==> config.mk <==
export PLATFORM = ihp-sg13g2
export DESIGN_NAME = eth_tx_rmii_framer
export DESIGN_NICKNAME = d
export VERILOG_FILES = /design/src/rtl/eth_tx_rmii_framer.sv
export SDC_FILE = /design/constraint.sdc
export NUM_CORES = 1
export LEC_CHECK = 0
export BUFFER_PORTS_ARGS = -buffer_cell sg13g2_buf_4
export CAP_MARGIN = 20
export CORE_MARGIN = 20
export CORE_UTILIZATION = 33
export CTS_CLUSTER_SIZE = 4
export DETAILED_ROUTE_END_ITERATION = 16
export HOLD_SLACK_MARGIN = 0.08
export SKIP_LAST_GASP = 1
export SLEW_MARGIN = 20
export SYNTH_ARGS = -nofsm -noshare
export SYNTH_HDL_FRONTEND = slang
export SYNTH_SLANG_ARGS = --single-unit
==> constraint.sdc <==
create_clock -name Clk -period 1.6 [get_ports Clk]
set_input_delay 0.08 -clock Clk [delete_from_list [all_inputs] [get_ports Clk]]
set_output_delay 0.08 -clock Clk [all_outputs]
set_load 0.02 [all_outputs]
==> src/rtl/eth_tx_rmii_framer.sv <==
// ---------------------------------------------------------------------------
// eth_tx_rmii_framer
//   Last transmit stage before the RMII PHY pins. Accepts a frame byte
//   stream (destination MAC through payload) over a valid/ready/last
//   handshake and drives RMII dibits: preamble + SFD, the frame bytes,
//   zero padding up to pMIN_FRAME, and the IEEE 802.3 CRC32 FCS. An
//   inter-packet gap is enforced after every frame or aborted frame.
//   One byte takes 4 clocks (100 Mb/s at the 50 MHz RMII clock).
//
// Ports
//   Clk           50 MHz RMII reference clock
//   Rst           synchronous, active-high reset
//   In_Dat        frame byte, first byte = destination MAC[47:40]
//   In_Valid      In_Dat valid; in IDLE it requests a frame start
//   In_Last       In_Dat is the final byte before pad/FCS
//   In_Ready      one-cycle pulse, byte taken when In_Valid & In_Ready
//   Txd           RMII TXD[1:0], Txd[0] is the earlier bit on the wire
//   Tx_En         RMII TX_EN
//   Tx_Busy       high in every state except IDLE
//   Frame_Done    one-cycle pulse the cycle after the last FCS dibit
//   Underrun_Err  one-cycle pulse when a frame is aborted for lack of data
// ---------------------------------------------------------------------------
module eth_tx_rmii_framer #(
    parameter int pMIN_FRAME = 60,
    parameter bit pPAD_EN    = 1'b1,
    parameter int pIPG_BYTES = 12
) (
    input  logic       Clk,
    input  logic       Rst,
    input  logic [7:0] In_Dat,
    input  logic       In_Valid,
    input  logic       In_Last,
    output logic       In_Ready,
    output logic [1:0] Txd,
    output logic       Tx_En,
    output logic       Tx_Busy,
    output logic       Frame_Done,
    output logic       Underrun_Err
);

    localparam logic [31:0] CRC_POLY = 32'hEDB88320;
    localparam logic [31:0] CRC_INIT = 32'hFFFFFFFF;
    localparam logic [10:0] MIN_CNT  = 11'(pMIN_FRAME);
    // The IDLE cycle that follows the gap also has Tx_En low, so the gap
    // state itself lasts one clock less than the full gap.
    localparam logic [15:0] IPG_LAST = 16'(pIPG_BYTES * 4 - 2);

    typedef enum logic [2:0] {
        S_IDLE,
        S_PREAMBLE,
        S_SFD,
        S_DATA,
        S_PAD,
        S_FCS,
        S_IPG
    } state_t;

    state_t      state;
    logic [1:0]  dc;          // dibit index of the dibit currently on Txd
    logic [2:0]  pre_cnt;
    logic [3:0]  fcs_idx;
    logic [15:0] ipg_cnt;
    logic [10:0] byte_cnt;
    logic [31:0] crc;
    logic        last_flag;
    logic [7:0]  shreg;

    // Reflected CRC32 advanced by one dibit, Txd[0] first.
    function automatic logic [31:0] crc_dibit(input logic [31:0] c, input logic [1:0] d);
        logic [31:0] r;
        r = c;
        for (int i = 0; i < 2; i++) begin
            if (r[0] ^ d[i]) r = (r >> 1) ^ CRC_POLY;
            else             r = r >> 1;
        end
        return r;
    endfunction

    logic [31:0] crc_next;
    logic [10:0] byte_cnt_inc;
    logic [31:0] fcs_word;
    logic [3:0]  fcs_nx;

    // CRC always folds in the dibit that is on the wire this cycle.
    assign crc_next     = crc_dibit(crc, Txd);
    assign byte_cnt_inc = (byte_cnt == 11'h7FF) ? byte_cnt : byte_cnt + 11'd1;
    assign fcs_word     = ~crc;
    assign fcs_nx       = fcs_idx + 4'd1;

    always_ff @(posedge Clk) begin
        if (Rst) begin
            state        <= S_IDLE;
            dc           <= 2'd0;
            pre_cnt      <= 3'd0;
            fcs_idx      <= 4'd0;
            ipg_cnt      <= 16'd0;
            byte_cnt     <= 11'd0;
            crc          <= CRC_INIT;
            last_flag    <= 1'b0;
            In_Ready     <= 1'b0;
            Txd          <= 2'b00;
            Tx_En        <= 1'b0;
            Tx_Busy      <= 1'b0;
            Frame_Done   <= 1'b0;
            Underrun_Err <= 1'b0;
        end else begin
            In_Ready     <= 1'b0;
            Frame_Done   <= 1'b0;
            Underrun_Err <= 1'b0;

            if (In_Ready) begin
                // Byte fetch slot: last dibit of SFD or of a non-last data byte.
                if (state == S_DATA) begin
                    crc      <= crc_next;
                    byte_cnt <= byte_cnt_inc;
                end
                if (In_Valid) begin
                    state     <= S_DATA;
                    dc        <= 2'd0;
                    shreg     <= In_Dat;
                    Txd       <= In_Dat[1:0];
                    last_flag <= In_Last;
                end else begin
                    state        <= S_IPG;
                    Tx_En        <= 1'b0;
                    Txd          <= 2'b00;
                    Underrun_Err <= 1'b1;
                    ipg_cnt      <= 16'd0;
                end
            end else begin
                case (state)
                    S_IDLE: begin
                        Txd   <= 2'b00;
                        Tx_En <= 1'b0;
                        if (In_Valid) begin
                            state     <= S_PREAMBLE;
                            Tx_En     <= 1'b1;
                            Tx_Busy   <= 1'b1;
                            Txd       <= 2'b01;
                            dc        <= 2'd0;
                            pre_cnt   <= 3'd0;
                            crc       <= CRC_INIT;
                            byte_cnt  <= 11'd0;
                            last_flag <= 1'b0;
                        end
                    end

                    S_PREAMBLE: begin
                        Txd <= 2'b01;
                        dc  <= dc + 2'd1;
                        if (dc == 2'd3) begin
                            if (pre_cnt == 3'd6) begin
                                state   <= S_SFD;
                                pre_cnt <= 3'd0;
                            end else begin
                                pre_cnt <= pre_cnt + 3'd1;
                            end
                        end
                    end

                    S_SFD: begin
                        dc <= dc + 2'd1;
                        if (dc == 2'd2) begin
                            Txd      <= 2'b11;
                            In_Ready <= 1'b1;
                        end else begin
                            Txd <= 2'b01;
                        end
                    end

                    S_DATA: begin
                        crc <= crc_next;
                        dc  <= dc + 2'd1;
                        if (dc == 2'd3) begin
                            // Only the flagged last byte ends here without a fetch.
                            byte_cnt <= byte_cnt_inc;
                            if (!pPAD_EN || byte_cnt_inc >= MIN_CNT) begin
                                state   <= S_FCS;
                                fcs_idx <= 4'd0;
                                Txd     <= ~crc_next[1:0];
                            end else begin
                                state <= S_PAD;
                                Txd   <= 2'b00;
                            end
                        end else begin
                            Txd   <= shreg[3:2];
                            shreg <= shreg >> 2;
                            if (dc == 2'd2 && !last_flag) In_Ready <= 1'b1;
                        end
                    end

                    S_PAD: begin
                        crc <= crc_next;
                        dc  <= dc + 2'd1;
                        Txd <= 2'b00;
                        if (dc == 2'd3) begin
                            byte_cnt <= byte_cnt_inc;
                            if (byte_cnt_inc >= MIN_CNT) begin
                                state   <= S_FCS;
                                fcs_idx <= 4'd0;
                                Txd     <= ~crc_next[1:0];
                            end
                        end
                    end

                    S_FCS: begin
                        // CRC is frozen here; fcs_word is shifted out LSB first.
                        fcs_idx <= fcs_nx;
                        if (fcs_idx == 4'd15) begin
                            state      <= S_IPG;
                            Tx_En      <= 1'b0;
                            Txd        <= 2'b00;
                            Frame_Done <= 1'b1;
                            ipg_cnt    <= 16'd0;
                        end else begin
                            Txd <= fcs_word[{fcs_nx, 1'b0} +: 2];
                        end
                    end

                    S_IPG: begin
                        Tx_En   <= 1'b0;
                        Txd     <= 2'b00;
                        ipg_cnt <= ipg_cnt + 16'd1;
                        if (ipg_cnt >= IPG_LAST) begin
                            state    <= S_IDLE;
                            Tx_Busy  <= 1'b0;
                            crc      <= CRC_INIT;
                            byte_cnt <= 11'd0;
                            dc       <= 2'd0;
                        end
                    end

                    default: begin
                        state   <= S_IDLE;
                        Tx_En   <= 1'b0;
                        Tx_Busy <= 1'b0;
                        Txd     <= 2'b00;
                    end
                endcase
            end
        end
    end

endmodule

==> impl.org, run 1 <==
** Detailed routing
- The first detailed-routing pass ran for 4 iterations.
- Summed over all nets, wire length on Metal4 after detailed routing comes to 323 um.
- Drt wl/cell :: 21.6 um
- After detailed routing, the number of vias per cell comes to 5.74.
- Metal3 Routed Length :: 7120 um
- Number of DRC violations after detailed routing :: 0
- Total wire length :: 16000 um
- Vias :: 4259
- The count of nets left with antenna violations once routing finished came out at 0.
- The first routing iteration left 221 violations.
- In the final routing, the length of wire on Metal2 measures 8600 um.

** GRT
- Pin count of the biggest net entering global routing :: 17
- The first global-routing pass estimated 25800 um of wire.
- The total overflow left after global routing is 0.
- Global routing used 5.18% of the available tracks.
- The number of antenna violations at the first check in global routing came to 0.
- Vias in the first global route :: 4299

** Worst setup path
- Worst reg2reg startpoint :: state[1]
- At the worst endpoint, the arrival time is 1660 ps.
- Worst setup path start :: state[1]
- In this design, the stage delay of the slowest critical-path cell is 250 ps.
- Kind of cell adding the most delay to the critical path :: buffers and inverters
- Worst setup path end :: crc[22]
- Number of buffer and inverter instances along the worst setup path :: 3
- The worst setup path is of the reg2reg kind.
- In this run the number of cells on the critical path is 9.
- Counting stages on the worst path, the most repeated cell is sg13g2_buf_1.
- Standard cell with the maximum stage delay on the critical path :: sg13g2_nand2_1
- The worst setup path is launched from a register.
- For flop-to-flop paths, the worst setup slack is 120 ps.
- Endpoint of the worst-slack reg-to-reg timing path :: crc[22]
- Along the worst path, the maximum fanout reaches 8.
- STA classifies the critical path endpoint as a register.
- For the worst flop-to-flop path, the logic depth is 9.
- Crit path required time :: 1780 ps
- Cells along the critical path :: buf_1 > buf_1 > nor2_2 > a22oi_1 > nand2_1 > buf_1 > nand3_1 > o21ai_1 > nand2b_1

** Clock network
- The clock passes through at most 2 buffers.
- Clock tree from TritonCTS :: done
- Clock net sink count :: 85
- Worst-skew pair later-pin latency :: 300 ps
- Post-CTS clock slew at the launch and capture registers of the worst setup and hold paths :: 30 ps
- Number of buffers created by CTS :: 17
- The tree is rooted in a sg13g2_buf_8.
- Htree depth :: 4

** Yosys
- The most used flip-flop cell after synthesis is sg13g2_dfrbpq_1.
- Dominant cells by area after synthesis :: sg13g2_dfrbpq_1 (45%), sg13g2_o21ai_1 (6.3%), sg13g2_a21oi_1 (4.7%), sg13g2_nand3_1 (4.2%), sg13g2_xor2_1 (4.1%)
- After synthesis the cells add up to 9220 um^2.
- The netlist uses 33 different library cells.
- Cell type with the largest total area after synthesis :: sg13g2_dfrbpq_1
- Counting every instance in the synthesized netlist gives 578.
- After synthesis, the largest area contributor takes up 45.2% of total cell area.
- Sequential cells were found to cover 45.2% of the synthesized design area.
- Post-synthesis average cell area :: 15.9 um^2
- Seq cells post-synth :: 85
- Synthesis Warnings :: 1

** Floorplanning
- The floorplan step defined a core boundary enclosing 27100 um^2.
- The floorplan step set the die width to 207 um.
- TAP cells :: 0
- In this run the vertical extent of the chip is 207 um.
- The initial utilization of the core area, before any placement, comes to 34.1%.
- After floorplanning, the core was divided into 43 placement rows.
- Die footprint :: 42900 um^2
- 19 I/O pins were placed.

** Timing
- At the pin with the least slew margin, the transition time is 344 ps.
- Fraction of the cycle the final worst path needs :: 92.3%
- For the finished layout, the period the worst path requires is 1480 ps.
- The tightest hold path in the finished design has a slack of 142 ps.
- Maximum clock frequency :: 0.677 GHz
- Number of max-fanout violations in the final report :: 1
- Adding up every negative setup slack in the final design gives 0 ps.
- For the final database, setup skew stands at 5.93 ps.
- Worst max-slew margin expressed relative to the limit :: 86.3%
- Pins Over Slew Limit :: 0
- Setup repair after global routing missed its margin :: false
- The count of endpoints failing hold in the final timing report was 0.
- Final setup violation count :: 0

** Place
- Dpl cell area :: 10100 um^2
- Final HPWL DP :: 11800 um
- Placer's final routability congestion estimate :: 0.457
- Input and output buffers added on the ports amount to 18.

** Status
- Status :: finished, violations left
- The checks that failed: max-fanout violations.

** Min path
- Class of the tightest hold or removal check :: in2reg
- Counting instances, the worst hold path has a depth of 4.

** Pwr
- Dividing total power by cell area gives a power density of 500 nW/um^2.
- After layout, the design draws a total of 5570 uW.
- Summed over all cells, the static leakage comes to 1.04 uW.
- Max IR drop VDD :: 4.22 mV

** Final layout
- For this run, the post-layout net count is 745.
- Antenna fix cells :: 0
- Once layout is done, the placed cells without fillers occupy 11100 um^2.
- Compared with the post-synthesis result, the final layout area differs by 20.7%.
- Fraction of final layout cells with drive strength greater than 1 :: 6.60%

** Flow run
- Number of maximum-capacitance violations :: 0
-- cells in the mapped netlist, types with 7 or more instances --
| master | number |
|---|---|
| sg13g2_dfrbpq_1 | 85 |
| sg13g2_buf_2 | 17 |
| sg13g2_nor3_1 | 9 |
| sg13g2_nand2b_1 | 37 |
| sg13g2_nand3_1 | 43 |
| sg13g2_nand4_1 | 8 |
| sg13g2_xnor2_1 | 7 |
| sg13g2_nor2b_1 | 7 |
| sg13g2_nand2_1 | 42 |
| sg13g2_a221oi_1 | 12 |
| sg13g2_a21oi_1 | 48 |
| sg13g2_or3_1 | 7 |
| sg13g2_and2_1 | 12 |
| sg13g2_inv_1 | 15 |
| sg13g2_nand3b_1 | 16 |
| sg13g2_nor2_1 | 41 |
| sg13g2_buf_4 | 9 |
| sg13g2_xor2_1 | 26 |
| sg13g2_mux4_1 | 8 |
| sg13g2_o21ai_1 | 64 |
| sg13g2_buf_1 | 23 |
-- registers in the layout (all words and copies together), names as in the netlist --
signal,cells
shreg,6
pre_cnt,3
fcs_idx,4
Frame_Done,1
crc,32
byte_cnt,11
ipg_cnt,16
dc,2
Txd,2
In_Ready,1
Underrun_Err,1
Tx_Busy,1
state,3
last_flag,1
Tx_En,1
-- cell type report --
class,instances,area [um^2]
tie cells,85,617
multi-input cells,424,4420
inverters,15,81.6
clock inverters,11,59.9
fillers,1721,15900
clock buffers,17,749
repair buffers,105,1030
flip-flops and latches,85,4160
-- worst register-to-register path: cells and delay by family, from the launching register on --
kind,cells,stage delay (ps)
compound gates,2,180
simple gates,4,460
flops,1,220
buf+inv,3,490
-- report_power, final --
group,total [uW],internal (uW),switching [uW]
logic,496,207,288
registers,2850,2820,28.5
clock network,2220,1520,706
-- routing by layer --
layer   global-route usage, %  vias to the layer above  share of wire (%)
Metal1                      -                     2314                  -
Metal2                   12.6                     1901                 54
Metal3                   8.54                       44                 44
Metal4                      0                        0                2.0
Metal5                      0                        -                  0
-- through the flow --
step	setup WS [ps]	std cells	util, %
2_1_floorplan	285	662	-
3_3_place_gp	146	702	37.4
3_5_place_dp	136	702	37.4
4_1_cts	120	742	41.1
5_1_grt	1.83	742	41.1
6_report	123	742	41.1
-- how the worst min path moves through the flow --
| stage | start | to | slack (ps) |
|---|---|---|---|
| finish | In_Valid | dc[0] | 140 |
| global route | In_Valid | state[0] | 160 |
| floorplan | In_Dat[7] | shreg[7] | 190 |
| global placement | Rst | last_flag | 250 |
| CTS | In_Valid | dc[0] | 120 |
| detailed placement | Rst | last_flag | 250 |
-- what timing repair did --
action                                  CTS  global route
endpoints found under the hold margin    15             0
hold buffers                             12             0
setup buffers                             0             0
resized for setup                         0             1
endpoints found under the setup margin    0             1
-- layout by cell type, fill, tap and decap left out, types with 26 or more instances in the layout --
cell type / count
sg13g2_nand3_1: 43
sg13g2_inv_1: 26
sg13g2_nand2b_1: 37
sg13g2_tiehi: 85
sg13g2_nor2_1: 41
sg13g2_buf_1: 68
sg13g2_o21ai_1: 64
sg13g2_xor2_1: 26
sg13g2_a21oi_1: 48
sg13g2_dfrbpq_1: 85
sg13g2_nand2_1: 42
-- logic make-up (layout without fill, tap and decap cells) --
family	after synthesis	after routing	share of synthesized area, %
compound gates	136	136	14.4
xor+xnor	33	33	5.20
buf+inv	68	148	6.81
flops	85	85	45.2
mux	10	10	3.70
other cells	1	85	0.0787
simple gates	245	245	24.6
No activity file was read; power rests on OpenSTA's default activity.
==> run 2, diff against run 1 <==
--- a/config.mk
+++ b/config.mk
@@ -7,8 +7,8 @@
 export LEC_CHECK = 0
 export BUFFER_PORTS_ARGS = -buffer_cell sg13g2_buf_4
 export CAP_MARGIN = 20
-export CORE_MARGIN = 20
 export CORE_UTILIZATION = 33
+export CTS_BUF_LIST = sg13g2_buf_2
 export CTS_CLUSTER_SIZE = 4
 export DETAILED_ROUTE_END_ITERATION = 16
 export HOLD_SLACK_MARGIN = 0.08
==> run 2 against run 1 <==
  * The run still ends with max-fanout violations unresolved
  * Register-to-register slack about the same
  * Clock power fell by 68%
  * Die area decreased by 4.8%
  * Sequential share of layout area rose by 1.9 points
  * Critical path depth is 2 lower
  * Cell area fell by 4.8%
  * Hold slack better by 150 ps
  * Power down 28%
  * Highest routed layer unchanged
==> impl.org, run 2 (synthesized netlist as in run 1, its figures left out) <==
** Detailed routing
- The violation count after the first detailed-route iteration came to 189 (-14%).
- Number of DRC violations after detailed routing :: 0 (unchanged)
- The total length of routed wires was 15600 um (-3.0%).
- Count of antenna-violating nets left after detailed routing :: 0 (unchanged)
- The via count was 4238 (-0.49%).
- The number of detailed-routing iterations run before antenna repair came to 4 (unchanged).
- Drt wl/cell :: 21.0 um (-3.0%)
- Via count normalized by instance count :: 5.71 (-0.49%)

** GRT
- Overflow after GRT :: 0 (unchanged)
- Global-route wire length before repair :: 25700 um (-0.45%)
- The number of antenna violations at the first check in global routing was 0 (unchanged).
- The total routing resource utilization after global routing is 5.23% (+0.049 points).
- The number of global-route vias before repair is 4280 (-0.44%).
- The maximum number of pins on one net before global-route repair was 17 (unchanged).

** Place
- Dpl cell area :: 10100 um^2 (-0.54%)
- Final HPWL DP :: 11700 um (-0.35%)
- The weighted congestion at the end of routability-driven global placement is 0.445 (-2.8%).
- Buffers on Ports :: 18 (unchanged)

** Floorplanning
- Site row count :: 43 (unchanged)
- The floorplan die width is 202 um (-2.4%).
- Die footprint :: 40900 um^2 (-4.8%)
- The total number of tap cells came to 0 (unchanged).
- Height of the die :: 202 um (-2.4%)
- Floorplan core area :: 27100 um^2 (unchanged)
- The initial core utilization is 34.1% (unchanged).
- Top-Level Pins :: 19 (unchanged)

** Final layout
- Largest registers ranked by flip-flop count :: crc x32, ipg_cnt x16, byte_cnt x11
- Cell area after layout :: 10600 um^2 (-4.8%)
- The fraction of layout instances using a drive strength above 1 came to 7.68% (+1.1 points).
- Largest register FFs :: 32 (unchanged)
- Commonest non-fill, non-tap cell in the layout :: sg13g2_tiehi
- The final-stage net count is 745 (unchanged).
- Largest Register :: crc
- The library cells used most frequently in the layout, excluding fill and tap cells, are sg13g2_tiehi (85), sg13g2_dfrbpq_1 (82), sg13g2_o21ai_1 (64).
- The number of fill cells was 1767 (+2.7%).
- The number of antenna repair diodes is 0 (unchanged).
- Layout overhead on the synthesized area :: 14.9%

** Worst setup path
- Kind of start point of the critical path :: register
- Biggest fanout along the worst timing path :: 8 (unchanged)
- The arrival time of data at the critical path endpoint was 1710 ps (+50 ps).
- Crit path required time :: 1830 ps (+50 ps)
- R2r worst-path depth :: 7 (-2)
- The worst setup path is captured at a register.
- Start-to-end type of the worst setup path :: reg2reg

** Timing
- Pins Over Slew Limit :: 0 (unchanged)
- Setup repair after global routing left no endpoint under its margin.
- Worst-margin pin slew :: 371 ps (+26.2 ps)
- Maximum clock frequency :: 0.677 GHz (about the same)
- The max-fanout violation count was 1 (unchanged).
- Worst max-slew margin expressed relative to the limit :: 85.2% (-1.0 points)
- Worst Hold Margin :: 294 ps (+152 ps)
- Final setup violation count :: 0 (unchanged)
- Final worst clock skew :: 22.9 ps (+17.0 ps)
- The post-layout minimum cycle time is 1480 ps (-0.211 ps).
- The count of endpoints failing hold in the final timing report was 0 (unchanged).
- Fin Setup TNS :: 0 ps (unchanged)
- The share of the clock period used by the worst path is 92.3% (about the same).

** Pwr
- Leakage Power :: 1.06 uW (+1.3%)
- The final total power is 4030 uW (-28%).
- Max IR drop VDD :: 5.64 mV (+34%)
- The total power divided by cell area came to 380 nW/um^2 (-24%).

** Clock network
- Clock net sink count :: 85 (unchanged)
- Post-CTS clock slew at the launch and capture registers of the worst setup and hold paths :: 90 ps (+60 ps)
- The tree is rooted in a sg13g2_buf_2.
- Number of buffers created by CTS :: 17 (unchanged)
- The clock latency on the worst-skew pair is 350 ps (+50 ps).
- TritonCTS built the clock tree.
- Largest buffer count on any clock path :: 2 (unchanged)
- The total number of H-tree levels is 4 (unchanged).

** Flow run
- Number of maximum-capacitance violations :: 0 (unchanged)

** Status
- Status :: finished, violations left
- Violated checks :: max-fanout violations

** Min path
- The worst hold path belongs to the class in2reg.
- Cell count of the worst hold path :: 4 (unchanged)
==> run 2: cell count changes in the layout (fill, tap and decap cells not counted), sizes merged <==
cell	delta
dlygate4sd3	+5
buf	-5
==> run 2: timing repair <==
item | in CTS | in global routing
endpoints found under the setup margin | 0 | 15
hold endpoints to repair | 16 | 0
hold buffers | 17 | 0
setup buffers | 0 | 2
resized for setup | 0 | 8
==> run 2: routing by layer <==
| layer | GRT usage [%] | up-vias | routed length, um |
|---|---|---|---|
| Metal1 | - | 2309 | - |
| Metal2 | 13.2 | 1884 | 8550 |
| Metal3 | 8.16 | 45 | 6760 |
| Metal4 | 0.0757 | 0 | 252 |
| Metal5 | 0 | - | 0 |
==> run 2: path summary, 6_finish.rpt <==
check	start	end	slack [ps]
max reg2reg	state[1]	dc[1]	120
min reg2reg	shreg[5]	shreg[5]	300
max	state[1]	dc[1]	120
min	In_Dat[6]	shreg[6]	290
==> run 2: through the flow <==
step | utilization [%] | instances | setup WS, ps
2_1_floorplan | - | 662 | 285
3_3_place_gp | 37.2 | 695 | 129
3_5_place_dp | 37.2 | 695 | 113
4_1_cts | 39.0 | 740 | 54.2
5_1_grt | 39.1 | 742 | 2.29
6_report | 39.1 | 742 | 123
==> run 2: area by class of cell <==
cell class              count  area [um^2]  share of cell area (%)
multi-input cells         424         4420                    41.8
tie cells                  85          617                    5.83
clock inverters            11         59.9                   0.565
inverters                  15         81.6                   0.771
flip-flops and latches     85         4170                    39.4
repair buffers            105         1080                    10.2
clock buffers              17          154                    1.46
==> run 2: critical path: stages, from the launching register on <==
cell	delay [ps]
sg13g2_dfrbpq_2	250
sg13g2_nor2b_1	150
sg13g2_and4_1	220
sg13g2_nand2_2	90
sg13g2_a21oi_1	110
sg13g2_o21ai_1	80
sg13g2_a21oi_1	80
sg13g2_dlygate4sd3_1	370
==> run 2: power by group <==
group | switching (uW) | internal, uW | total [uW]
clock | 476 | 228 | 706
sequential | 28.7 | 2790 | 2820
combinational | 291 | 214 | 505
